This run uses the ASAP7 PDK with modified .lib files. The gates' delay, capacitance and power values were changed, so the results differ from those of the original ASAP7. The other PDK files (.lef, .gds, wire RC) are unchanged.

[src/rtl/ps2_fifo_sb_ctrl.sv]
// PS/2 keyboard controller for the peripheral bus: synchronised frame receiver,
// scan-code FIFO with status flags, and a threshold interrupt.
module ps2_fifo_sb_ctrl #(
  parameter int DEPTH       = 16,
  parameter int TIMEOUT_CYC = 100000,
  parameter int SYNC_STAGES = 2
) (
  input  logic        clk_i,
  input  logic        rst_ni,
  input  logic [31:0] addr_i,
  input  logic        req_i,
  input  logic        write_enable_i,
  input  logic [31:0] write_data_i,
  output logic [31:0] read_data_o,
  output logic        interrupt_request_o,
  input  logic        interrupt_return_i,
  input  logic        kclk_i,
  input  logic        kdata_i
);

  localparam int PTR_W = $clog2(DEPTH);
  localparam int CNT_W = PTR_W + 1;
  localparam int TO_W  = $clog2(TIMEOUT_CYC + 1);

  localparam logic [31:0] ADDR_DATA = 32'h0000_0000;
  localparam logic [31:0] ADDR_STAT = 32'h0000_0004;
  localparam logic [31:0] ADDR_CTRL = 32'h0000_0008;
  localparam logic [31:0] ADDR_RST  = 32'h0000_0024;

  typedef enum logic [1:0] {RX_IDLE, RX_DATA, RX_PARITY, RX_STOP} rx_state_t;

  // Synchronisers: reset to the idle-high line level so no edge is seen on release
  logic [SYNC_STAGES-1:0] kclk_sync;
  logic [SYNC_STAGES-1:0] kdata_sync;
  logic                   kclk_prev;
  logic                   fall;
  logic                   kbit;

  always_ff @(posedge clk_i or negedge rst_ni) begin
    if (!rst_ni) begin
      kclk_sync  <= '1;
      kdata_sync <= '1;
      kclk_prev  <= 1'b1;
    end else begin
      kclk_sync  <= {kclk_sync[SYNC_STAGES-2:0], kclk_i};
      kdata_sync <= {kdata_sync[SYNC_STAGES-2:0], kdata_i};
      kclk_prev  <= kclk_sync[SYNC_STAGES-1];
    end
  end

  assign fall = kclk_prev & ~kclk_sync[SYNC_STAGES-1];
  assign kbit = kdata_sync[SYNC_STAGES-1];

  // Frame receiver
  rx_state_t       rx_state;
  logic [2:0]      bit_cnt;
  logic [7:0]      shift;
  logic            parity_ok;
  logic [TO_W-1:0] to_cnt;
  logic            timeout;
  logic            stop_sample;
  logic            rx_push;
  logic            par_set;
  logic            frm_set;

  assign timeout = (rx_state != RX_IDLE) && !fall && (to_cnt == TO_W'(TIMEOUT_CYC - 1));

  always_ff @(posedge clk_i or negedge rst_ni) begin
    if (!rst_ni) begin
      rx_state  <= RX_IDLE;
      bit_cnt   <= '0;
      shift     <= '0;
      parity_ok <= 1'b0;
      to_cnt    <= '0;
    end else begin
      if (rx_state == RX_IDLE || fall) to_cnt <= '0;
      else                             to_cnt <= to_cnt + 1'b1;

      if (timeout) begin
        rx_state <= RX_IDLE;
      end else if (fall) begin
        case (rx_state)
          RX_IDLE: begin
            if (!kbit) begin
              rx_state <= RX_DATA;
              bit_cnt  <= '0;
            end
          end
          RX_DATA: begin
            shift   <= {kbit, shift[7:1]};
            bit_cnt <= bit_cnt + 1'b1;
            if (bit_cnt == 3'd7) rx_state <= RX_PARITY;
          end
          RX_PARITY: begin
            parity_ok <= ^{shift, kbit};
            rx_state  <= RX_STOP;
          end
          RX_STOP: rx_state <= RX_IDLE;
          default: rx_state <= RX_IDLE;
        endcase
      end
    end
  end

  assign stop_sample = (rx_state == RX_STOP) && fall;
  assign rx_push     = stop_sample && parity_ok && kbit;
  assign par_set     = stop_sample && !parity_ok;
  assign frm_set     = (stop_sample && !kbit) || timeout;

  // Bus decode and FIFO control
  logic [7:0]       mem [DEPTH];
  logic [PTR_W-1:0] rd_ptr;
  logic [PTR_W-1:0] wr_ptr;
  logic [CNT_W-1:0] count;
  logic             ovf;
  logic             par_err;
  logic             frm_err;
  logic             irq_en;
  logic [7:0]       thr;
  logic             pending;

  logic             read_req;
  logic             write_req;
  logic             empty;
  logic             full;
  logic             pop;
  logic             flush;
  logic             push_ok;
  logic             ovf_set;
  logic [2:0]       w1c;
  logic [7:0]       thr_eff;
  logic             cond;
  logic [31:0]      rd_mux;
  logic             unused_bits;

  assign read_req  = req_i & ~write_enable_i;
  assign write_req = req_i & write_enable_i;
  assign empty     = (count == '0);
  assign full      = (count == CNT_W'(DEPTH));
  assign pop       = read_req && (addr_i == ADDR_DATA) && !empty;
  assign flush     = write_req && (addr_i == ADDR_RST) && write_data_i[0];
  // A pop in the same cycle frees a slot, so a push into a full FIFO still lands
  assign push_ok   = rx_push && !flush && (!full || pop);
  assign ovf_set   = rx_push && !flush && full && !pop;
  assign w1c       = (write_req && (addr_i == ADDR_STAT)) ? write_data_i[4:2] : 3'b000;
  assign thr_eff   = (thr == 8'd0) ? 8'd1 : thr;
  assign cond      = irq_en && (8'(count) >= thr_eff);
  assign unused_bits = ^{write_data_i[31:16], write_data_i[7:5], write_data_i[1]};

  always_comb begin
    rd_mux = '0;
    case (addr_i)
      ADDR_DATA: if (!empty) rd_mux = {1'b1, 23'b0, mem[rd_ptr]};
      ADDR_STAT: rd_mux = {16'b0, 8'(count), 3'b0, frm_err, par_err, ovf, full, !empty};
      ADDR_CTRL: rd_mux = {16'b0, thr, 7'b0, irq_en};
      default:   rd_mux = '0;
    endcase
  end

  always_ff @(posedge clk_i) begin
    if (push_ok) mem[wr_ptr] <= shift;
  end

  always_ff @(posedge clk_i or negedge rst_ni) begin
    if (!rst_ni) begin
      rd_ptr      <= '0;
      wr_ptr      <= '0;
      count       <= '0;
      ovf         <= 1'b0;
      par_err     <= 1'b0;
      frm_err     <= 1'b0;
      irq_en      <= 1'b1;
      thr         <= 8'd1;
      pending     <= 1'b0;
      read_data_o <= '0;
    end else begin
      if (read_req) read_data_o <= rd_mux;

      if (write_req && addr_i == ADDR_CTRL) begin
        irq_en <= write_data_i[0];
        thr    <= write_data_i[15:8];
      end

      if (flush) begin
        rd_ptr <= '0;
        wr_ptr <= '0;
        count  <= '0;
      end else begin
        if (pop)     rd_ptr <= rd_ptr + 1'b1;
        if (push_ok) wr_ptr <= wr_ptr + 1'b1;
        count <= count + CNT_W'(push_ok) - CNT_W'(pop);
      end

      // Hardware set beats a same-cycle software clear
      ovf     <= ((flush ? 1'b0 : ovf & ~w1c[0])) | ovf_set;
      par_err <= ((flush ? 1'b0 : par_err & ~w1c[1])) | par_set;
      frm_err <= ((flush ? 1'b0 : frm_err & ~w1c[2])) | frm_set;

      pending <= cond && !interrupt_return_i && !flush;
    end
  end

  assign interrupt_request_o = pending;

endmodule
[config.mk]
export PLATFORM = asap7
export DESIGN_NAME = ps2_fifo_sb_ctrl
export DESIGN_NICKNAME = d
export VERILOG_FILES = /design/src/rtl/ps2_fifo_sb_ctrl.sv
export SDC_FILE = /design/constraint.sdc
export NUM_CORES = 1
export LEC_CHECK = 0
export BUFFER_PORTS_ARGS = -buffer_cell BUFx2_ASAP7_75t_R
export CORE_ASPECT_RATIO = 1.5
export CORE_MARGIN = 1
export CORE_UTILIZATION = 25
export CORNER = TC
export CTS_BUF_LIST = BUFx4_ASAP7_75t_R BUFx8_ASAP7_75t_R BUFx16f_ASAP7_75t_R
export CTS_CLUSTER_SIZE = 12
export DETAILED_ROUTE_END_ITERATION = 6
export GPL_ROUTABILITY_DRIVEN = 0
export SKIP_LAST_GASP = 1
export SYNTH_ARGS = -nofsm -noshare
export SYNTH_HDL_FRONTEND = slang
export SYNTH_SLANG_ARGS = --single-unit
export TC_NLDM_LIB_FILES = /design/modified/asap7sc7p5t_AO_RVT_TT_nldm_211120.lib /design/modified/asap7sc7p5t_INVBUF_RVT_TT_nldm_220122.lib /design/modified/asap7sc7p5t_OA_RVT_TT_nldm_211120.lib /design/modified/asap7sc7p5t_SIMPLE_RVT_TT_nldm_211120.lib /design/modified/asap7sc7p5t_SEQ_RVT_TT_nldm_220123.lib
[constraint.sdc]
# times in ps, capacitances in fF
create_clock -name clk_i -period 430 [get_ports clk_i]
set_clock_uncertainty 10 [all_clocks]
set_input_delay 21.5 -clock clk_i [delete_from_list [all_inputs] [get_ports clk_i]]
set_output_delay 21.5 -clock clk_i [all_outputs]
set_load 2 [all_outputs]
[asap7_excerpts/config.mk]
# From asap7/config.mk (excerpt)
# The design's config.mk overrides what is set with ?=.
export DONT_USE_CELLS          = *x1p*_ASAP7* *xp*_ASAP7*
export DONT_USE_CELLS          += SDF* ICG*
export IO_PLACER_H             ?= M4
export IO_PLACER_V             ?= M5
export MIN_ROUTING_LAYER       ?= M2
export MIN_CLK_ROUTING_LAYER   ?= M4
export MAX_ROUTING_LAYER       ?= M7
[asap7_excerpts/tech.lef]
# From asap7/lef/asap7_tech_1x_201209.lef (excerpt)
LAYER M2
  TYPE ROUTING ;
  DIRECTION HORIZONTAL ;
  WIDTH 0.018 ;
  PITCH 0.045 0.036 ;
END M2
LAYER M3
  TYPE ROUTING ;
  DIRECTION VERTICAL ;
  PITCH 0.036 ;
  WIDTH 0.018 ;
END M3
LAYER M4
  TYPE ROUTING ;
  DIRECTION HORIZONTAL ;
  PITCH 0.048 ;
  WIDTH 0.024 ;
END M4
LAYER M5
  TYPE ROUTING ;
  DIRECTION VERTICAL ;
  PITCH 0.048 ;
  WIDTH 0.024 ;
END M5
LAYER M6
  TYPE ROUTING ;
  DIRECTION HORIZONTAL ;
  PITCH 0.064 ;
  WIDTH 0.032 ;
END M6
LAYER M7
  TYPE ROUTING ;
  DIRECTION VERTICAL ;
  PITCH 0.064 ;
  WIDTH 0.032 ;
  TYPE ROUTING ;
  DIRECTION VERTICAL ;
END M7
# From asap7/lef/asap7sc7p5t_28_R_1x_220121a.lef (excerpt)
SITE asap7sc7p5t
  CLASS CORE ;
  SIZE 0.054 BY 0.270 ;
END asap7sc7p5t
[asap7_excerpts/setRC.tcl]
# From asap7/setRC.tcl (excerpt)
# Resistance in kohm and capacitance in fF, per um of wire. Final timing uses extracted values instead.
set_layer_rc -layer M2 -resistance 4.62311E-02 -capacitance 1.84542E-01
set_layer_rc -layer M3 -resistance 3.63251E-02 -capacitance 1.53955E-01
set_layer_rc -layer M4 -resistance 2.03083E-02 -capacitance 1.89434E-01
set_layer_rc -layer M5 -resistance 1.93005E-02 -capacitance 1.71593E-01
set_layer_rc -layer M6 -resistance 1.18619E-02 -capacitance 1.76146E-01
set_layer_rc -layer M7 -resistance 1.25311E-02 -capacitance 1.47030E-01
set_wire_rc -signal -resistance 3.23151E-02 -capacitance 1.73323E-01
set_wire_rc -clock -resistance 5.13971E-02 -capacitance 1.44549E-01
[asap7_excerpts/modified/cells.lib]
/* modified .lib (not the original values) */
/* Excerpt of the modified library that the flow read. Cells: for some kinds of gate, the type with
   the most instances after synthesis (run 1). Some cells of the worst setup path after layout (run
   1) are included. Some of that path's arcs have their delay table, with only the index points near
   the path's slews and loads. Where several tables fit an arc's edges, the slowest sets its delay;
   tables that set no delay on this path are left out. The other tables are samples, cut to their
   first index points. All files have the units and conditions of the first. Everything else is left
   out. */
/* /design/modified/asap7sc7p5t_AO_RVT_TT_nldm_211120.lib (modified) */
library (asap7sc7p5t_AO_RVT_TT_nldm_211120) {
  delay_model : table_lookup;
  capacitive_load_unit (1,ff);
  leakage_power_unit : "1pW";
  time_unit : "1ps";
  voltage_unit : "1V";
  nom_voltage : 0.7;
  lu_table_template (delay_template_7x7_x1) {
    variable_1 : input_net_transition;
    variable_2 : total_output_net_capacitance;
  }
  power_lut_template (power_template_7x7_x1) {
    variable_1 : input_transition_time;
    variable_2 : total_output_net_capacitance;
  }
  cell (AO21x1_ASAP7_75t_R) {
    area : 0.08748;
    pin (Y) {
      direction : output;
      function : "(A1 * A2) + (B)";
      timing () {
        related_pin : "A2";
        timing_sense : positive_unate;
        timing_type : combinational;
        cell_fall (delay_template_7x7_x1) {
          index_1 ("5, 10");
          index_2 ("1.44, 2.88");
          values ( \
            "17.3135, 21.4452", \
            "18.4394, 22.4889" \
          );
        }
      }
    }
    pin (A1) {
      direction : input;
      capacitance : 0.800676;
    }
    pin (A2) {
      direction : input;
      capacitance : 0.820829;
    }
    pin (B) {
      direction : input;
      capacitance : 0.821861;
    }
  }
  cell (AOI21x1_ASAP7_75t_R) {
    area : 0.11664;
    leakage_power () {
      value : 99.028;
    }
    pin (Y) {
      direction : output;
      function : "(!A1 * !B) + (!A2 * !B)";
      internal_power () {
        related_pin : "B";
        when : "(!A1 * !A2)";
        rise_power (power_template_7x7_x1) {
          index_1 ("5, 10, 20");
          index_2 ("0.36, 0.72, 1.44");
          values ( \
            "0.36273, 0.368374, 0.375261", \
            "0.354514, 0.361534, 0.367885", \
            "0.354139, 0.354052, 0.356256" \
          );
        }
      }
    }
    pin (A1) {
      direction : input;
      capacitance : 1.60203;
    }
    pin (A2) {
      direction : input;
      capacitance : 1.38714;
    }
    pin (B) {
      direction : input;
      capacitance : 1.63349;
    }
  }
}
/* /design/modified/asap7sc7p5t_INVBUF_RVT_TT_nldm_220122.lib (modified) */
library (asap7sc7p5t_INVBUF_RVT_TT_nldm_211120) {
  lu_table_template (delay_template_7x7_x1) {
    variable_1 : input_net_transition;
    variable_2 : total_output_net_capacitance;
  }
  cell (BUFx2_ASAP7_75t_R) {
    area : 0.0729;
    leakage_power () {
      value : 91.4054;
    }
    pin (Y) {
      direction : output;
      function : "A";
      timing () {
        related_pin : "A";
        timing_sense : positive_unate;
        timing_type : combinational;
        cell_rise (delay_template_7x7_x1) {
          index_1 ("5, 10");
          index_2 ("1.44, 2.88, 5.76");
          values ( \
            "13.8827, 16.6007, 21.4986", \
            "15.3399, 18.0009, 22.9885" \
          );
        }
      }
    }
    pin (A) {
      direction : input;
      capacitance : 0.662506;
    }
  }
  cell (INVx1_ASAP7_75t_R) {
    area : 0.04374;
    leakage_power () {
      value : 21.9983;
    }
    pin (Y) {
      direction : output;
      function : "!A";
    }
    pin (A) {
      direction : input;
      capacitance : 0.719116;
    }
  }
  cell (INVx2_ASAP7_75t_R) {
    area : 0.05832;
    pin (Y) {
      direction : output;
      function : "!A";
      timing () {
        related_pin : "A";
        timing_sense : negative_unate;
        timing_type : combinational;
        cell_fall (delay_template_7x7_x1) {
          index_1 ("40, 80");
          index_2 ("1.44, 2.88");
          values ( \
            "9.70185, 13.3015", \
            "12.6583, 17.6377" \
          );
        }
      }
    }
    pin (A) {
      direction : input;
      capacitance : 1.38366;
    }
  }
}
/* /design/modified/asap7sc7p5t_OA_RVT_TT_nldm_211120.lib (modified) */
library (asap7sc7p5t_OA_RVT_TT_nldm_211120) {
  lu_table_template (delay_template_7x7_x1) {
    variable_1 : input_net_transition;
    variable_2 : total_output_net_capacitance;
  }
  cell (OA211x2_ASAP7_75t_R) {
    area : 0.11664;
    leakage_power () {
      value : 107.743;
    }
    pin (Y) {
      direction : output;
      function : "(A1 * B * C) + (A2 * B * C)";
    }
    pin (A1) {
      direction : input;
      capacitance : 0.571068;
    }
    pin (A2) {
      direction : input;
      capacitance : 0.604782;
    }
    pin (B) {
      direction : input;
      capacitance : 0.46076;
    }
    pin (C) {
      direction : input;
      capacitance : 0.473211;
    }
  }
  cell (OA21x2_ASAP7_75t_R) {
    area : 0.10206;
    pin (Y) {
      direction : output;
      function : "(A1 * B) + (A2 * B)";
      timing () {
        related_pin : "B";
        timing_sense : positive_unate;
        timing_type : combinational;
        when : "(A1 * !A2)";
        cell_fall (delay_template_7x7_x1) {
          index_1 ("10, 20, 40");
          index_2 ("1.44, 2.88");
          values ( \
            "17.7746, 20.6103", \
            "21.1921, 24.0278", \
            "26.9748, 29.9183" \
          );
        }
      }
    }
    pin (A1) {
      direction : input;
      capacitance : 0.64898;
    }
    pin (A2) {
      direction : input;
      capacitance : 0.684322;
    }
    pin (B) {
      direction : input;
      capacitance : 0.670005;
    }
  }
}
/* /design/modified/asap7sc7p5t_SIMPLE_RVT_TT_nldm_211120.lib (modified) */
library (asap7sc7p5t_SIMPLE_RVT_TT_nldm_211120) {
  lu_table_template (delay_template_7x7_x1) {
    variable_1 : input_net_transition;
    variable_2 : total_output_net_capacitance;
  }
  power_lut_template (power_template_7x7_x1) {
    variable_1 : input_transition_time;
    variable_2 : total_output_net_capacitance;
  }
  cell (AND2x2_ASAP7_75t_R) {
    area : 0.08748;
    pin (Y) {
      direction : output;
      function : "(A * B)";
      timing () {
        related_pin : "B";
        timing_sense : positive_unate;
        timing_type : combinational;
        cell_rise (delay_template_7x7_x1) {
          index_1 ("10, 20");
          index_2 ("1.44, 2.88, 5.76");
          values ( \
            "22.9358, 26.8657, 33.7005", \
            "26.2582, 30.1591, 37.0142" \
          );
        }
      }
    }
    pin (A) {
      direction : input;
      capacitance : 0.550992;
    }
    pin (B) {
      direction : input;
      capacitance : 0.600007;
    }
  }
  cell (AND3x1_ASAP7_75t_R) {
    area : 0.08748;
    leakage_power () {
      value : 40.304;
    }
    pin (Y) {
      direction : output;
      function : "(A * B * C)";
      internal_power () {
        related_pin : "C";
        rise_power (power_template_7x7_x1) {
          index_1 ("5, 10, 20");
          index_2 ("0.72, 1.44");
          values ( \
            "0.0999958, 0.104358", \
            "0.0967075, 0.10087", \
            "0.0918598, 0.095636" \
          );
        }
      }
    }
    pin (A) {
      direction : input;
      capacitance : 0.672321;
    }
    pin (B) {
      direction : input;
      capacitance : 0.630437;
    }
    pin (C) {
      direction : input;
      capacitance : 0.629611;
    }
  }
  cell (FAx1_ASAP7_75t_R) {
    area : 0.20412;
    leakage_power () {
      value : 103.973;
    }
    pin (CON) {
      direction : output;
      function : "(!A * !B) + (!A * !CI) + (!B * !CI)";
      timing () {
        related_pin : "CI";
        timing_sense : negative_unate;
        timing_type : combinational;
        when : "(!A * B)";
        cell_rise (delay_template_7x7_x1) {
          index_1 ("10, 20, 40");
          index_2 ("1.44, 2.88, 5.76");
          values ( \
            "25.6188, 36.935, 59.5423", \
            "28.693, 39.9937, 62.5611", \
            "35.2281, 46.5342, 68.9589" \
          );
        }
      }
    }
    pin (SN) {
      direction : output;
      function : "(A * B * !CI) + (A * !B * CI) + (!A * B * CI) + (!A * !B * !CI)";
    }
    pin (A) {
      direction : input;
      capacitance : 2.5212;
    }
    pin (B) {
      direction : input;
      capacitance : 2.75546;
    }
    pin (CI) {
      direction : input;
      capacitance : 2.06235;
    }
  }
  cell (NAND2x1_ASAP7_75t_R) {
    area : 0.08748;
    leakage_power () {
      value : 62.9525;
    }
    pin (Y) {
      direction : output;
      function : "(!A) + (!B)";
      timing () {
        related_pin : "A";
        timing_sense : negative_unate;
        timing_type : combinational;
        cell_rise (delay_template_7x7_x1) {
          index_1 ("5, 10, 20");
          index_2 ("0.72, 1.44");
          values ( \
            "8.40545, 10.8065", \
            "9.79493, 12.2747", \
            "12.7581, 15.1911" \
          );
        }
      }
    }
    pin (A) {
      direction : input;
      capacitance : 1.02979;
    }
    pin (B) {
      direction : input;
      capacitance : 1.02994;
    }
  }
  cell (NOR2x1_ASAP7_75t_R) {
    area : 0.08748;
    leakage_power () {
      value : 33.6457;
    }
    pin (Y) {
      direction : output;
      function : "(!A * !B)";
      timing () {
        related_pin : "A";
        timing_sense : negative_unate;
        timing_type : combinational;
        cell_rise (delay_template_7x7_x1) {
          index_1 ("5, 10");
          index_2 ("0.72, 1.44, 2.88");
          values ( \
            "6.45732, 8.40936, 12.2549", \
            "7.50346, 9.4709, 13.3364" \
          );
        }
      }
    }
    pin (A) {
      direction : input;
      capacitance : 1.15156;
    }
    pin (B) {
      direction : input;
      capacitance : 1.16976;
    }
  }
  cell (OR2x2_ASAP7_75t_R) {
    area : 0.08748;
    pin (Y) {
      direction : output;
      function : "(A) + (B)";
      timing () {
        related_pin : "A";
        timing_sense : positive_unate;
        timing_type : combinational;
        cell_fall (delay_template_7x7_x1) {
          index_1 ("10, 20, 40");
          index_2 ("1.44, 2.88");
          values ( \
            "24.1732, 27.5282", \
            "26.724, 30.0811", \
            "31.2786, 34.664" \
          );
        }
      }
    }
    pin (A) {
      direction : input;
      capacitance : 0.506717;
    }
    pin (B) {
      direction : input;
      capacitance : 0.520764;
    }
  }
  cell (OR3x1_ASAP7_75t_R) {
    area : 0.08748;
    leakage_power () {
      value : 45.4418;
    }
    pin (Y) {
      direction : output;
      function : "(A) + (B) + (C)";
    }
    pin (A) {
      direction : input;
      capacitance : 0.591509;
    }
    pin (B) {
      direction : input;
      capacitance : 0.553062;
    }
    pin (C) {
      direction : input;
      capacitance : 0.553348;
    }
  }
  cell (TIEHIx1_ASAP7_75t_R) {
    area : 0.04374;
    leakage_power () {
      value : 0.42088;
    }
    pin (H) {
      direction : output;
      function : "1";
    }
  }
  cell (XNOR2x2_ASAP7_75t_R) {
    area : 0.16038;
    leakage_power () {
      value : 130.095;
    }
    pin (Y) {
      direction : output;
      function : "(A * B) + (!A * !B)";
      timing () {
        related_pin : "B";
        timing_sense : negative_unate;
        timing_type : combinational;
        when : "!A";
        cell_rise (delay_template_7x7_x1) {
          index_1 ("10, 20, 40");
          index_2 ("1.44, 2.88");
          values ( \
            "31.2243, 34.6687", \
            "34.3583, 37.8288", \
            "39.5525, 43.0198" \
          );
        }
      }
    }
    pin (A) {
      direction : input;
      capacitance : 1.14773;
    }
    pin (B) {
      direction : input;
      capacitance : 1.10961;
    }
  }
}
/* /design/modified/asap7sc7p5t_SEQ_RVT_TT_nldm_220123.lib (modified) */
library (asap7sc7p5t_SEQ_RVT_TT_nldm_220123) {
  lu_table_template (delay_template_7x7) {
    variable_1 : input_net_transition;
    variable_2 : total_output_net_capacitance;
  }
  power_lut_template (passive_power_template_7x1) {
    variable_1 : input_transition_time;
  }
  cell (DFFASRHQNx1_ASAP7_75t_R) {
    area : 0.37908;
    pin (QN) {
      direction : output;
      function : "IQN";
      timing () {
        related_pin : "CLK";
        timing_sense : non_unate;
        timing_type : rising_edge;
        cell_rise (delay_template_7x7) {
          index_1 ("10, 20");
          index_2 ("1.44, 2.88");
          values ( \
            "48.8843, 56.0535", \
            "51.7174, 58.8789" \
          );
        }
      }
    }
    pin (CLK) {
      direction : input;
      capacitance : 0.583253;
    }
    pin (D) {
      direction : input;
      capacitance : 0.707716;
    }
    pin (RESETN) {
      direction : input;
      capacitance : 0.932135;
    }
    pin (SETN) {
      direction : input;
      capacitance : 1.36011;
    }
    ff (IQN,IQNN) {
      clear : "!SETN";
      clocked_on : "CLK";
      next_state : "!D";
      preset : "!RESETN";
    }
  }
  cell (DFFHQNx1_ASAP7_75t_R) {
    area : 0.2916;
    leakage_power () {
      value : 183.79;
    }
    pin (QN) {
      direction : output;
      function : "IQN";
    }
    pin (CLK) {
      direction : input;
      capacitance : 0.598167;
      internal_power () {
        when : "(!D * !QN)";
        fall_power (passive_power_template_7x1) {
          index_1 ("5, 10");
          values ( \
            "0.516453, 0.513365" \
          );
        }
      }
    }
    pin (D) {
      direction : input;
      capacitance : 0.704116;
    }
    ff (IQN,IQNN) {
      clocked_on : "CLK";
      next_state : "!D";
    }
  }
}
The following results are with the modified .lib, not the original.
Use of the excerpt's cells after synthesis (run 1) --
Cells by type:
- AOI21x1 | number 149, total area 17.379 um^2
- DFFHQNx1 | number 128, total area 37.325 um^2
- AND3x1 | number 128, total area 11.197 um^2
- INVx1 | number 124, total area 5.424 um^2
- BUFx2 | number 95, total area 6.926 um^2
- DFFASRHQNx1 | number 79, total area 29.947 um^2
- NAND2x1 | number 78, total area 6.823 um^2
- OA211x2 | number 67, total area 7.815 um^2
- OR3x1 | number 58, total area 5.074 um^2
- OA21x2 | number 50, total area 5.103 um^2
- AO21x1 | number 35, total area 3.062 um^2
- AND2x2 | number 34, total area 2.974 um^2
- NOR2x1 | number 22, total area 1.925 um^2
- OR2x2 | number 16, total area 1.400 um^2
- XNOR2x2 | number 12, total area 1.925 um^2
- INVx2 | number 2, total area 0.117 um^2
- FAx1 | number 1, total area 0.204 um^2
- TIEHIx1 | number 1, total area 0.044 um^2
- types not in the excerpt (22) | number 131, total area 15.309 um^2
- total | number 1210, total area 159.972 um^2

Slew, load and delay along the final worst setup path (run 1) --
Extracted parasitics: loads include the wires, and delays are computed at the effective capacitance, not at the whole load.
Start of the path: path type register to register, launch clock arrival 74.2 ps
Arcs:
- DFFASRHQNx1 | arc CLK to QN, edge in and out rise to rise, input wire delay 0.0 ps, input slew 10.7 ps, fanout 3, output load 2.25 fF, arc delay 53.0 ps, arrival at the output 127.2 ps
- AND5x1 | arc E to Y, edge in and out rise to rise, input wire delay 0.2 ps, input slew 28.6 ps, fanout 3, output load 2.28 fF, arc delay 54.5 ps, arrival at the output 181.9 ps
- OR5x1 | arc D to Y, edge in and out rise to rise, input wire delay 0.3 ps, input slew 32.3 ps, fanout 5, output load 4.53 fF, arc delay 42.6 ps, arrival at the output 224.8 ps
- INVx2 | arc A to Y, edge in and out rise to fall, input wire delay 0.6 ps, input slew 44.9 ps, fanout 2, output load 1.52 fF, arc delay 10.2 ps, arrival at the output 235.6 ps
- AND2x2 | arc B to Y, edge in and out fall to fall, input wire delay 0.1 ps, input slew 11.4 ps, fanout 2, output load 1.50 fF, arc delay 23.3 ps, arrival at the output 259.0 ps
- OR2x2 | arc A to Y, edge in and out fall to fall, input wire delay 0.1 ps, input slew 11.6 ps, fanout 1, output load 0.93 fF, arc delay 23.4 ps, arrival at the output 282.5 ps
- AO21x1 | arc A2 to Y, edge in and out fall to fall, input wire delay 0.1 ps, input slew 9.1 ps, fanout 1, output load 2.18 fF, arc delay 20.3 ps, arrival at the output 302.8 ps
- FAx1 | arc CI to CON, edge in and out fall to rise, input wire delay 0.2 ps, input slew 15.8 ps, fanout 2, output load 1.97 fF, arc delay 31.5 ps, arrival at the output 334.4 ps
- INVx1 | arc A to Y, edge in and out rise to fall, input wire delay 0.2 ps, input slew 52.8 ps, fanout 2, output load 1.90 fF, arc delay 17.0 ps, arrival at the output 351.7 ps
- OR4x1 | arc A to Y, edge in and out fall to fall, input wire delay 0.1 ps, input slew 19.7 ps, fanout 1, output load 0.80 fF, arc delay 34.5 ps, arrival at the output 386.3 ps
- OA21x2 | arc B to Y, edge in and out fall to fall, input wire delay 0.1 ps, input slew 14.1 ps, fanout 1, output load 1.09 fF, arc delay 18.5 ps, arrival at the output 404.8 ps
- XNOR2x2 | arc B to Y, edge in and out fall to rise, input wire delay 0.1 ps, input slew 10.0 ps, fanout 1, output load 0.74 fF, arc delay 29.5 ps, arrival at the output 434.4 ps
- AND2x2 | arc B to Y, edge in and out rise to rise, input wire delay 0.1 ps, input slew 10.2 ps, fanout 1, output load 0.89 fF, arc delay 21.5 ps, arrival at the output 456.0 ps
End of the path: arrival time 456.0 ps, data required time 480.0 ps, slack 23.9 ps

The following results are with the modified .lib, not the original.
==> results.md, run 1 <==
* Vias in the first global route at 10800
* Die area at 747 sq um
* Routed wire length per instance at 2.30 um
* I/O pin count at 104
* Final period utilization at 94.4%
* Die height at 33.0 um
* CTS tree: done
* Via density at 7.08
* Register bit total from synthesis at 207
* Number of H-tree levels at 1
* DR WL M3 at 2150 um
* Worst-Margin Slew at 204 ps
* Worst setup SP type: flip-flop
* Syn-to-layout area delta at 14.8%
* Leak pwr at 110 nW
* Count of different cell masters after synthesis at 40
* Reg clk slew, reported paths at 11 ps
* Max Used Layer: M7
* CP required at 480 ps
* Async SR Flop Fraction at 38.2%
* Dominant synthesized flop cell: DFFHQNx1
* Rows at 114
* Number of remaining DRC errors at 0
* CP Max Fanout at 5
* 1st-iter DRT viols at 264
* Final hold viol count at 0
* Top post-synthesis cells by area: DFFHQNx1, DFFASRHQNx1, AOI21x1
* VDD IR max at 0.00393 V
* Die Wd at 22.7 um
* Setup TNS at 0 ps
* Top cell type's share of synthesized area at 23.3%
* Pin count of the biggest net entering global routing at 62
* DR WL M4 at 258 um
* Layout Nets at 1458
* Total GRT Usage at 5.97%
* Share of post-route cells with drive strength above 1 at 28.6%
* Outcome: finished, final reports clean
* Sink Count at 207
* Max clock buf depth at 3
* Crit path launch: count[4]$_DFF_PN0_
* Grt ovf at 0
* F_max at 2460 MHz
* Cells after Synth at 1210
* Synthesis warning total at 1
* Post-Route WL at 3740 um
* Number of port buffers at 68
* # diodes at 0
* Post-synth top area cell: DFFHQNx1
* Cell Area, Synth at 160 sq um
* FF-to-FF Start: count[4]$_DFF_PN0_
* Drt first pass iters at 4
* DP HPWL at 2640 um
* Setup Buffers After CTS at 0
* Endpoints failing setup at 0
* CTS resizes at 0
* Clock root cell: BUFx8
* Antenna-violating nets left at 0
* Critical path class: reg2reg
* WL M2 at 1230 um
* Avg Inst Size Synth at 0.132 sq um
* Tmin final at 406 ps
* Power density cells at 9360 nW/um^2
* Critical path data arrival time at 456 ps
* Final std cells w/o fill at 1626
* Headroom to the max-slew limit at 36.4%
* Max-cap violations at 0
* Core area at 635 sq um
* Skew-Pair Late Insertion Delay at 76 ps
* RSZ-0062 raised after global routing: no
* TritonCTS buffer count at 21
* CP endpoint kind: flip-flop
* Hold Buf Count CTS at 67
* Hold Startpoint: kdata_i
* Vias at 11500
* Post-synthesis sequential area ratio at 42.1%
* Max-slew violations at 0
* Inst Count DP at 1524
* Min-Delay Path Class: in2reg
* Starting Density at 25.2%
* First-pass GRT wire length at 5750 um
[where the power goes]
part           internal (mW)  leakage (nW)  switching, mW  total, mW
clock                  0.379          7.79          0.279      0.658
combinational          0.210          69.9          0.259      0.469
sequential             0.539          32.5         0.0526      0.591
total                   1.13           110          0.590       1.72
[cell usage after synthesis, types with 6 or more instances]
| cell type | n |
|---|---|
| BUFx3 | 19 |
| XNOR2x2 | 12 |
| AOI22x1 | 6 |
| AOI211x1 | 12 |
| OR3x1 | 58 |
| OR4x1 | 26 |
| DFFASRHQNx1 | 79 |
| AND4x1 | 13 |
| NOR2x1 | 22 |
| AND5x1 | 6 |
| AND3x1 | 128 |
| AOI21x1 | 149 |
| OAI21x1 | 16 |
| INVx1 | 124 |
| AO21x1 | 35 |
| OR2x2 | 16 |
| OR5x1 | 8 |
| AND2x2 | 34 |
| DFFHQNx1 | 128 |
| OA211x2 | 67 |
| BUFx2 | 95 |
| NAND2x1 | 78 |
| AO32x1 | 8 |
| OA21x2 | 50 |
[final cells by class]
cell class                 instances  area (sq um)
clock buffer                      33          7.52
clock inverter                     2         0.467
fill                            2740           451
inverter                         126          5.54
multi-input combinational        761          78.5
sequential                       207          67.3
tap                              228          6.65
tie                               94          4.11
timing repair buffer             175          13.6
[kinds of logic after synthesis]
kind of cell	count (synthesis)	synth area share, %
adders and majority gates	2	0.210
other	2	0.0547
DFF	207	42.1
xor gates and xnor gates	14	1.40
and+or+nand+nor	397	22.6
AOI/OAI and AO/OA	348	24.9
buffers and inverters	240	8.83
[sequential cells by signal, indices dropped and copies added (netlist names), 2 cells and up]
signal       cells
kdata_sync       2
kclk_sync        2
mem            128
read_data_o     17
to_cnt          17
rx_state         2
rd_ptr           4
shift            8
wr_ptr           4
count            5
thr              8
bit_cnt          3
[layout by cell type (no fill, tap or decap), types with 15 or more instances in the layout]
master / n
TIELOx1: 15
DFFHQNx1: 128
INVx1: 124
OAI21x1: 16
AOI21x1: 149
OR2x2: 16
OR4x1: 26
BUFx3: 36
NAND2x1: 78
AND3x1: 128
DFFASRHQNx1: 79
BUFx16f: 18
NOR2x1: 22
BUFx2: 135
OA21x2: 50
OA211x2: 67
TIEHIx1: 79
AND2x2: 34
AO21x1: 35
OR3x1: 58
[per-stage QoR]
stage                     hold slack [ps]  area [sq um]  util [%]  total power [mW]  setup WS (ps)
after floorplan                     -10.9           164         -             0.988          0.375
after global placement               15.8           171      26.9              1.06           24.3
after detailed placement             15.8           171      26.9              1.06           26.3
after CTS                            2.05           184      28.9              1.72           25.3
after global routing                 2.31           184      28.9              1.76           13.0
final                                6.02           184      28.9              1.72           23.9
[critical path, cell delays in order (launching register included)]
cell         delay [ps]
DFFASRHQNx1          53
AND5x1               55
OR5x1                43
INVx2                10
AND2x2               23
OR2x2                23
AO21x1               20
FAx1                 31
INVx1                17
OR4x1                35
OA21x2               18
XNOR2x2              30
AND2x2               21
[path summary, 6_finish.rpt]
| path | to | slack [ps] | cells after the start |
|---|---|---|---|
| worst max-delay path | count[4]$_DFF_PN0_ | 24 | 12 |
| worst min-delay path | kdata_sync[0]$_DFF_PN1_ | 6 | 6 |
| worst max register to register | count[4]$_DFF_PN0_ | 24 | 12 |
| worst min register to register | kdata_sync[1]$_DFF_PN1_ | 31 | 1 |
| max in group asynchronous | count[4]$_DFF_PN0_ | 332 | 6 |
| min in group asynchronous | shift[7]$_DFFE_PN0P_ | 11 | 6 |
[per-layer routing]
| metal | vias up | global-route usage, % |
|---|---|---|
| M6 | 3 | 0.0838 |
| M2 | 6461 | 11.5 |
| M5 | 4 | 1.29 |
| M7 | - | 0.0448 |
| M3 | 556 | 14.6 |
| M1 | 4422 | - |
| M4 | 63 | 1.05 |
(Power assumes the default switching activity.)
==> inputs of run 2 (changes only) <==
CORE_ASPECT_RATIO = 0.7   (was 1.5)
The following results are with the modified .lib, not the original.
==> results.md, run 2 (synthesized netlist as in run 1, its figures left out) <==
* Via density at 7.54 (+6.6%)
* DR WL M4 at 429 um (+66%)
* 1st-iter DRT viols at 278 (+5.3%)
* Rows at 78 (-32%)
* Pin count of the biggest net entering global routing at 83 (+34%)
* Die area at 747 sq um (about the same)
* Largest regs: mem: 128 flops, read_data_o: 17 flops, to_cnt: 17 flops
* Headroom to the max-slew limit at 38.8% (+2.5 points)
* Most common cell after layout, fill and taps aside: AOI21x1
* DP HPWL at 2610 um (-1.1%)
* Top reg by flops: mem
* Setup TNS at 0 ps (unchanged)
* Sink Count at 207 (unchanged)
* Number of port buffers at 68 (unchanged)
* Number of H-tree levels at 1 (unchanged)
* VDD IR max at 0.00395 V (+0.45%)
* Min-Delay Path Class: in2async
* Routed wire length per instance at 2.37 um (+2.9%)
* Syn-to-layout area delta at 14.3%
* Worst-Margin Slew at 196 ps (-7.95 ps)
* Slowest CP cell: AND5x1
* Minimum setup slack in the final design at 27.4 ps (+3.42 ps)
* Total GRT Usage at 6.01% (+0.040 points)
* Core area at 636 sq um (+0.12%)
* Power density cells at 9410 nW/um^2 (+0.61%)
* Reg clk slew, reported paths at 13 ps (+2 ps)
* Starting Density at 25.2% (-0.031 points)
* CP endpoint kind: flip-flop
* Share of post-route cells with drive strength above 1 at 28.8% (+0.15 points)
* Register Area at 67.3 sq um (unchanged)
* Overall power at 1.72 mW (+0.22%)
* Layout Nets at 1460 (+0.14%)
* CTS resizes at 0 (unchanged)
* Final period utilization at 93.6% (-0.80 points)
* Die Wd at 32.2 um (+42%)
* Vias in the first global route at 10800 (+0.065%)
* Placed instance area at 170 sq um (-0.48%)
* WL M2 at 1640 um (+33%)
* Worst setup SP type: flip-flop
* CTS tree: done
* Outcome: complete, but fails checks
* CP Cell Sequence: AND5x1, OR5x1, INVx2, AND2x2, OR2x2, AO21x1, FAx1, INVx1, OR4x1, OA21x2, XNOR2x2, AND2x2
* Largest register FFs at 128 (unchanged)
* Critical path's top delay family: simple AND/OR/NAND/NOR gates
* # diodes at 0 (unchanged)
* Post-Route WL at 3780 um (+1.1%)
* Commonest non-fill, non-tap cells in the layout: AOI21x1, BUFx2, AND3x1, DFFHQNx1, INVx1
* CP required at 483 ps (+3 ps)
* Antenna-violating nets left at 0 (unchanged)
* Die height at 23.2 um (-30%)
* Endpoints failing setup at 0 (unchanged)
* Leak pwr at 110 nW (+0.13%)
* Filler cells at 2821 (+3.0%)
* Most frequent CP cell: AND2x2
* Clock root cell: BUFx8
* Max incr delay on CP at 53 ps (about the same)
* Pre-CTS setup slack at 13.4 ps (-12.9 ps)
* Skew-Pair Late Insertion Delay at 78 ps (+2 ps)
* Failing checks: negative hold slack
* Max clock buf depth at 3 (unchanged)
* Hold_ws at -1.27 ps (-7.29 ps)
* Max-cap violations at 0 (unchanged)
* TritonCTS buffer count at 21 (unchanged)
* I/O pin count at 104 (unchanged)
* Vias at 12000 (+4.7%)
* First-pass GRT wire length at 5790 um (+0.84%)
* CP Max Fanout at 5 (unchanged)
* DR WL M3 at 1610 um (-25%)
* Drt first pass iters at 4 (unchanged)
* Critical path buffer and inverter count at 2 (unchanged)
* Tmin final at 403 ps (-3.42 ps)
* Grt ovf at 0 (unchanged)
* Multi-input logic area at 78.5 sq um (unchanged)
* Final hold viol count at 2 (+2)
* Number of remaining DRC errors at 0 (unchanged)
* Critical path class: reg2reg
* RSZ-0062 raised after global routing: no
* Max-slew violations at 0 (unchanged)
* Post-route cell area at 183 sq um (-0.39%)
* F_max at 2480 MHz (+0.85%)
* Critical path data arrival time at 455 ps (about the same)
* Setup Buffers After CTS at 0 (unchanged)
-- run 2: what timing repair did --
action	CTS	global route
endpoints found under the hold margin	46	0
setup endpoints to repair	0	0
hold buffers	67	0
-- run 2: worst reg2reg max path: stages (launching register included) --
cell         delay, ps
DFFASRHQNx1         53
AND5x1              53
OR5x1               44
INVx2               13
AND2x2              23
OR2x2               24
AO21x1              21
FAx1                29
INVx1               16
OR4x1               34
OA21x2              18
XNOR2x2             29
AND2x2              21
-- run 2: final timing paths --
path	cells past startpoint	to	slack [ps]	startpoint
max in group asynchronous	5	kdata_sync[0]$_DFF_PN1_	331	rst_ni
min in group clk_i	4	read_data_o[15]$_DFFE_PN0P_	5	write_enable_i
worst min register to register	1	kdata_sync[1]$_DFF_PN1_	31	kdata_sync[0]$_DFF_PN1_
worst min-delay path	5	bit_cnt[1]$_DFFE_PN0P_	-1	rst_ni
worst max-delay path	12	count[4]$_DFF_PN0_	27	count[4]$_DFF_PN0_
worst max register to register	12	count[4]$_DFF_PN0_	27	count[4]$_DFF_PN0_
-- run 2: power breakdown --
group	internal [mW]	switching [mW]	total [mW]
combinational	0.211	0.255	0.466
clock	0.383	0.282	0.665
sequential	0.538	0.0530	0.591
-- run 2: per-layer routing --
layer | vias to the layer above | share of wire [%] | track usage [%]
M1 | 4427 | - | -
M2 | 6764 | 43 | 16.4
M3 | 740 | 43 | 10.4
M4 | 114 | 11 | 1.78
M5 | 4 | 2.5 | 0.957
M6 | 0 | 0.026 | 0
M7 | - | 0 | 0
-- run 2: area by class of cell --
cell class	instances	area share (%)
multi-input cells	761	42.9
flip-flops and latches	207	36.8
repair buffers	177	7.49
clock buffers	34	4.17
well taps	196	3.12
inverters	126	3.03
tie cells	94	2.25
clock inverters	2	0.255
-- run 2: metrics by stage --
step	util, %	hold WS [ps]	instances
after floorplan	-	-10.9	1302
after detailed placement	26.7	15.8	1494
final	28.8	-1.27	1597
after global routing	28.8	2.87	1597
after CTS	28.8	2.49	1597
after global placement	26.7	15.7	1494
==> inputs of run 3 (changes only) <==
CELL_PAD_IN_SITES_DETAIL_PLACEMENT = 1   (was unset)
CELL_PAD_IN_SITES_GLOBAL_PLACEMENT = 1   (was unset)
CTS_BUF_LIST = unset   (was BUFx4_ASAP7_75t_R BUFx8_ASAP7_75t_R BUFx16f_ASAP7_75t_R)
PLACE_DENSITY_LB_ADDON = 0.1   (was unset)
REMOVE_ABC_BUFFERS = 1   (was unset)
The following results are with the modified .lib, not the original.
==> results.md, run 3 (synthesized netlist as in run 1, its figures left out) <==
* 1st-iter DRT viols at 299 (+7.6%)
* TritonCTS buffer count at 21 (unchanged)
* CP Max Fanout at 5 (unchanged)
* Routed wire length per instance at 2.86 um (+21%)
* F_max at 2460 MHz (-1.1%)
* Share of post-route cells with drive strength above 1 at 28.9% (+0.10 points)
* Clock root cell: BUFx8
* Filler cells at 3417 (+21%)
* Tmin final at 407 ps (+4.48 ps)
* Starting Density at 25.2% (unchanged)
* Hold Buf Count CTS at 67 (unchanged)
* Via density at 7.44 (-1.4%)
* Number of remaining DRC errors at 0 (unchanged)
* VDD IR max at 0.00425 V (+7.6%)
* Antenna-violating nets left at 0 (unchanged)
* Core area at 636 sq um (unchanged)
* Hold_ws at 6.81 ps (+8.08 ps)
* Die height at 23.2 um (unchanged)
* Endpoints failing setup at 0 (unchanged)
* Most common cell after layout, fill and taps aside: AOI21x1
* Max-cap violations at 0 (unchanged)
* Worst-Margin Slew at 204 ps (+8.42 ps)
* Pin count of the biggest net entering global routing at 67 (-19%)
* Max-slew violations at 0 (unchanged)
* Outcome: finished, final reports clean
* Setup Buffers After CTS at 0 (unchanged)
* Vias at 11900 (-1.2%)
* Die Wd at 32.2 um (unchanged)
* Die area at 747 sq um (unchanged)
* DP HPWL at 3060 um (+17%)
* Reg clk slew, reported paths at 11 ps (-2 ps)
* Critical path class: reg2reg
* Top reg by flops: mem
* Number of H-tree levels at 1 (unchanged)
* Critical path data arrival time at 457 ps (+2 ps)
* First-pass GRT wire length at 6720 um (+16%)
* Worst setup SP type: flip-flop
* Largest regs: mem: 128 flops, read_data_o: 17 flops, to_cnt: 17 flops
* Setup TNS at 0 ps (unchanged)
* Inst Count DP at 1500 (+0.40%)
* RSZ-0062 raised after global routing: no
* CTS tree: done
* Skew-Pair Late Insertion Delay at 77 ps (about the same)
* Pre-CTS setup slack at 21.6 ps (+8.16 ps)
* CP required at 480 ps (-3 ps)
* R2r setup slk at 23 ps (-4 ps)
* Drt first pass iters at 3 (-1)
* # diodes at 0 (unchanged)
* CTS resizes at 0 (unchanged)
* Min-Delay Path Class: in2reg
* Total GRT Usage at 7.31% (+1.3 points)
* Rows at 78 (unchanged)
* Syn-to-layout area delta at 14.2%
* I/O pin count at 104 (unchanged)
* Layout Nets at 1466 (+0.41%)
* Final hold viol count at 0 (-2)
* Vias in the first global route at 10900 (+1.0%)
* Final std cells w/o fill at 1599 (+0.13%)
* Max clock buf depth at 3 (unchanged)
* Headroom to the max-slew limit at 36.2% (-2.6 points)
* Post-Route WL at 4570 um (+21%)
* CP endpoint kind: flip-flop
* Number of port buffers at 68 (unchanged)
* Minimum setup slack in the final design at 22.9 ps (-4.48 ps)
* Commonest non-fill, non-tap cells in the layout: AOI21x1, BUFx2, AND3x1, DFFHQNx1, INVx1
* Grt ovf at 0 (unchanged)
* Leak pwr at 111 nW (+0.51%)
* Sink Count at 207 (unchanged)
* Final period utilization at 94.7% (+1.0 points)
* Power density cells at 9320 nW/um^2 (-0.96%)
* Largest register FFs at 128 (unchanged)
[run 3: cell types whose count changed in the layout (fill, tap and decap cells not counted), sizes merged]
cell / delta
BUF: +3
CKINVDC: -1
[run 3: where the power goes]
| part | internal, mW | total (mW) | switching (mW) |
|---|---|---|---|
| clock network | 0.348 | 0.632 | 0.283 |
| logic | 0.213 | 0.482 | 0.269 |
| registers | 0.539 | 0.590 | 0.0517 |
| total | 1.10 | 1.70 | 0.604 |
[run 3: worst paths after layout]
kind                                   startpoint                      end  cells after the start
min in group asynchronous                  rst_ni  kdata_sync[0]$_DFF_PN1_                      6
max reg2reg                    count[4]$_DFF_PN0_       count[4]$_DFF_PN0_                     12
min reg2reg                kclk_sync[0]$_DFF_PN1_   kclk_sync[1]$_DFF_PN1_                      1
max                            count[4]$_DFF_PN0_       count[4]$_DFF_PN0_                     12
min                              write_data_i[14]       thr[6]$_DFFE_PN0P_                      6
max in group asynchronous                  rst_ni       thr[3]$_DFFE_PN0P_                      6
[run 3: final cells by class]
type / count / area, sq um / area share [%]
timing repair buffer: 183 / 14.4 / 7.88
tap: 196 / 5.72 / 3.13
sequential: 207 / 67.3 / 36.8
tie: 94 / 4.11 / 2.25
inverter: 126 / 5.54 / 3.03
multi-input combinational: 761 / 78.5 / 43.0
clock inverter: 1 / 0.146 / 0.0798
clock buffer: 31 / 7.03 / 3.85
[run 3: through the flow]
step,power [mW],utilization (%),area [sq um]
CTS,1.72,28.7,183
global placement,1.08,26.8,171
floorplan,0.951,-,155
global route,1.76,28.7,183
finish,1.70,28.7,183
detailed placement,1.08,26.8,171
[run 3: worst max-delay path: stages, from the launching register on]
cell and delay (ps):
DFFASRHQNx1 54, AND5x1 55, OR5x1 43, INVx2 10
AND2x2 23, OR2x2 23, AO21x1 20, FAx1 31
INVx1 17, OR4x1 34, OA21x2 18, XNOR2x2 29
AND2x2 21
[run 3: routing by layer]
layer	vias to the layer above	global-route usage, %	wire length (um)
M3	377	12.3	1860
M5	0	1.24	111
M4	109	1.48	223
M7	-	0	0
M6	0	0	0
M1	4435	-	-
M2	6978	20.9	2370
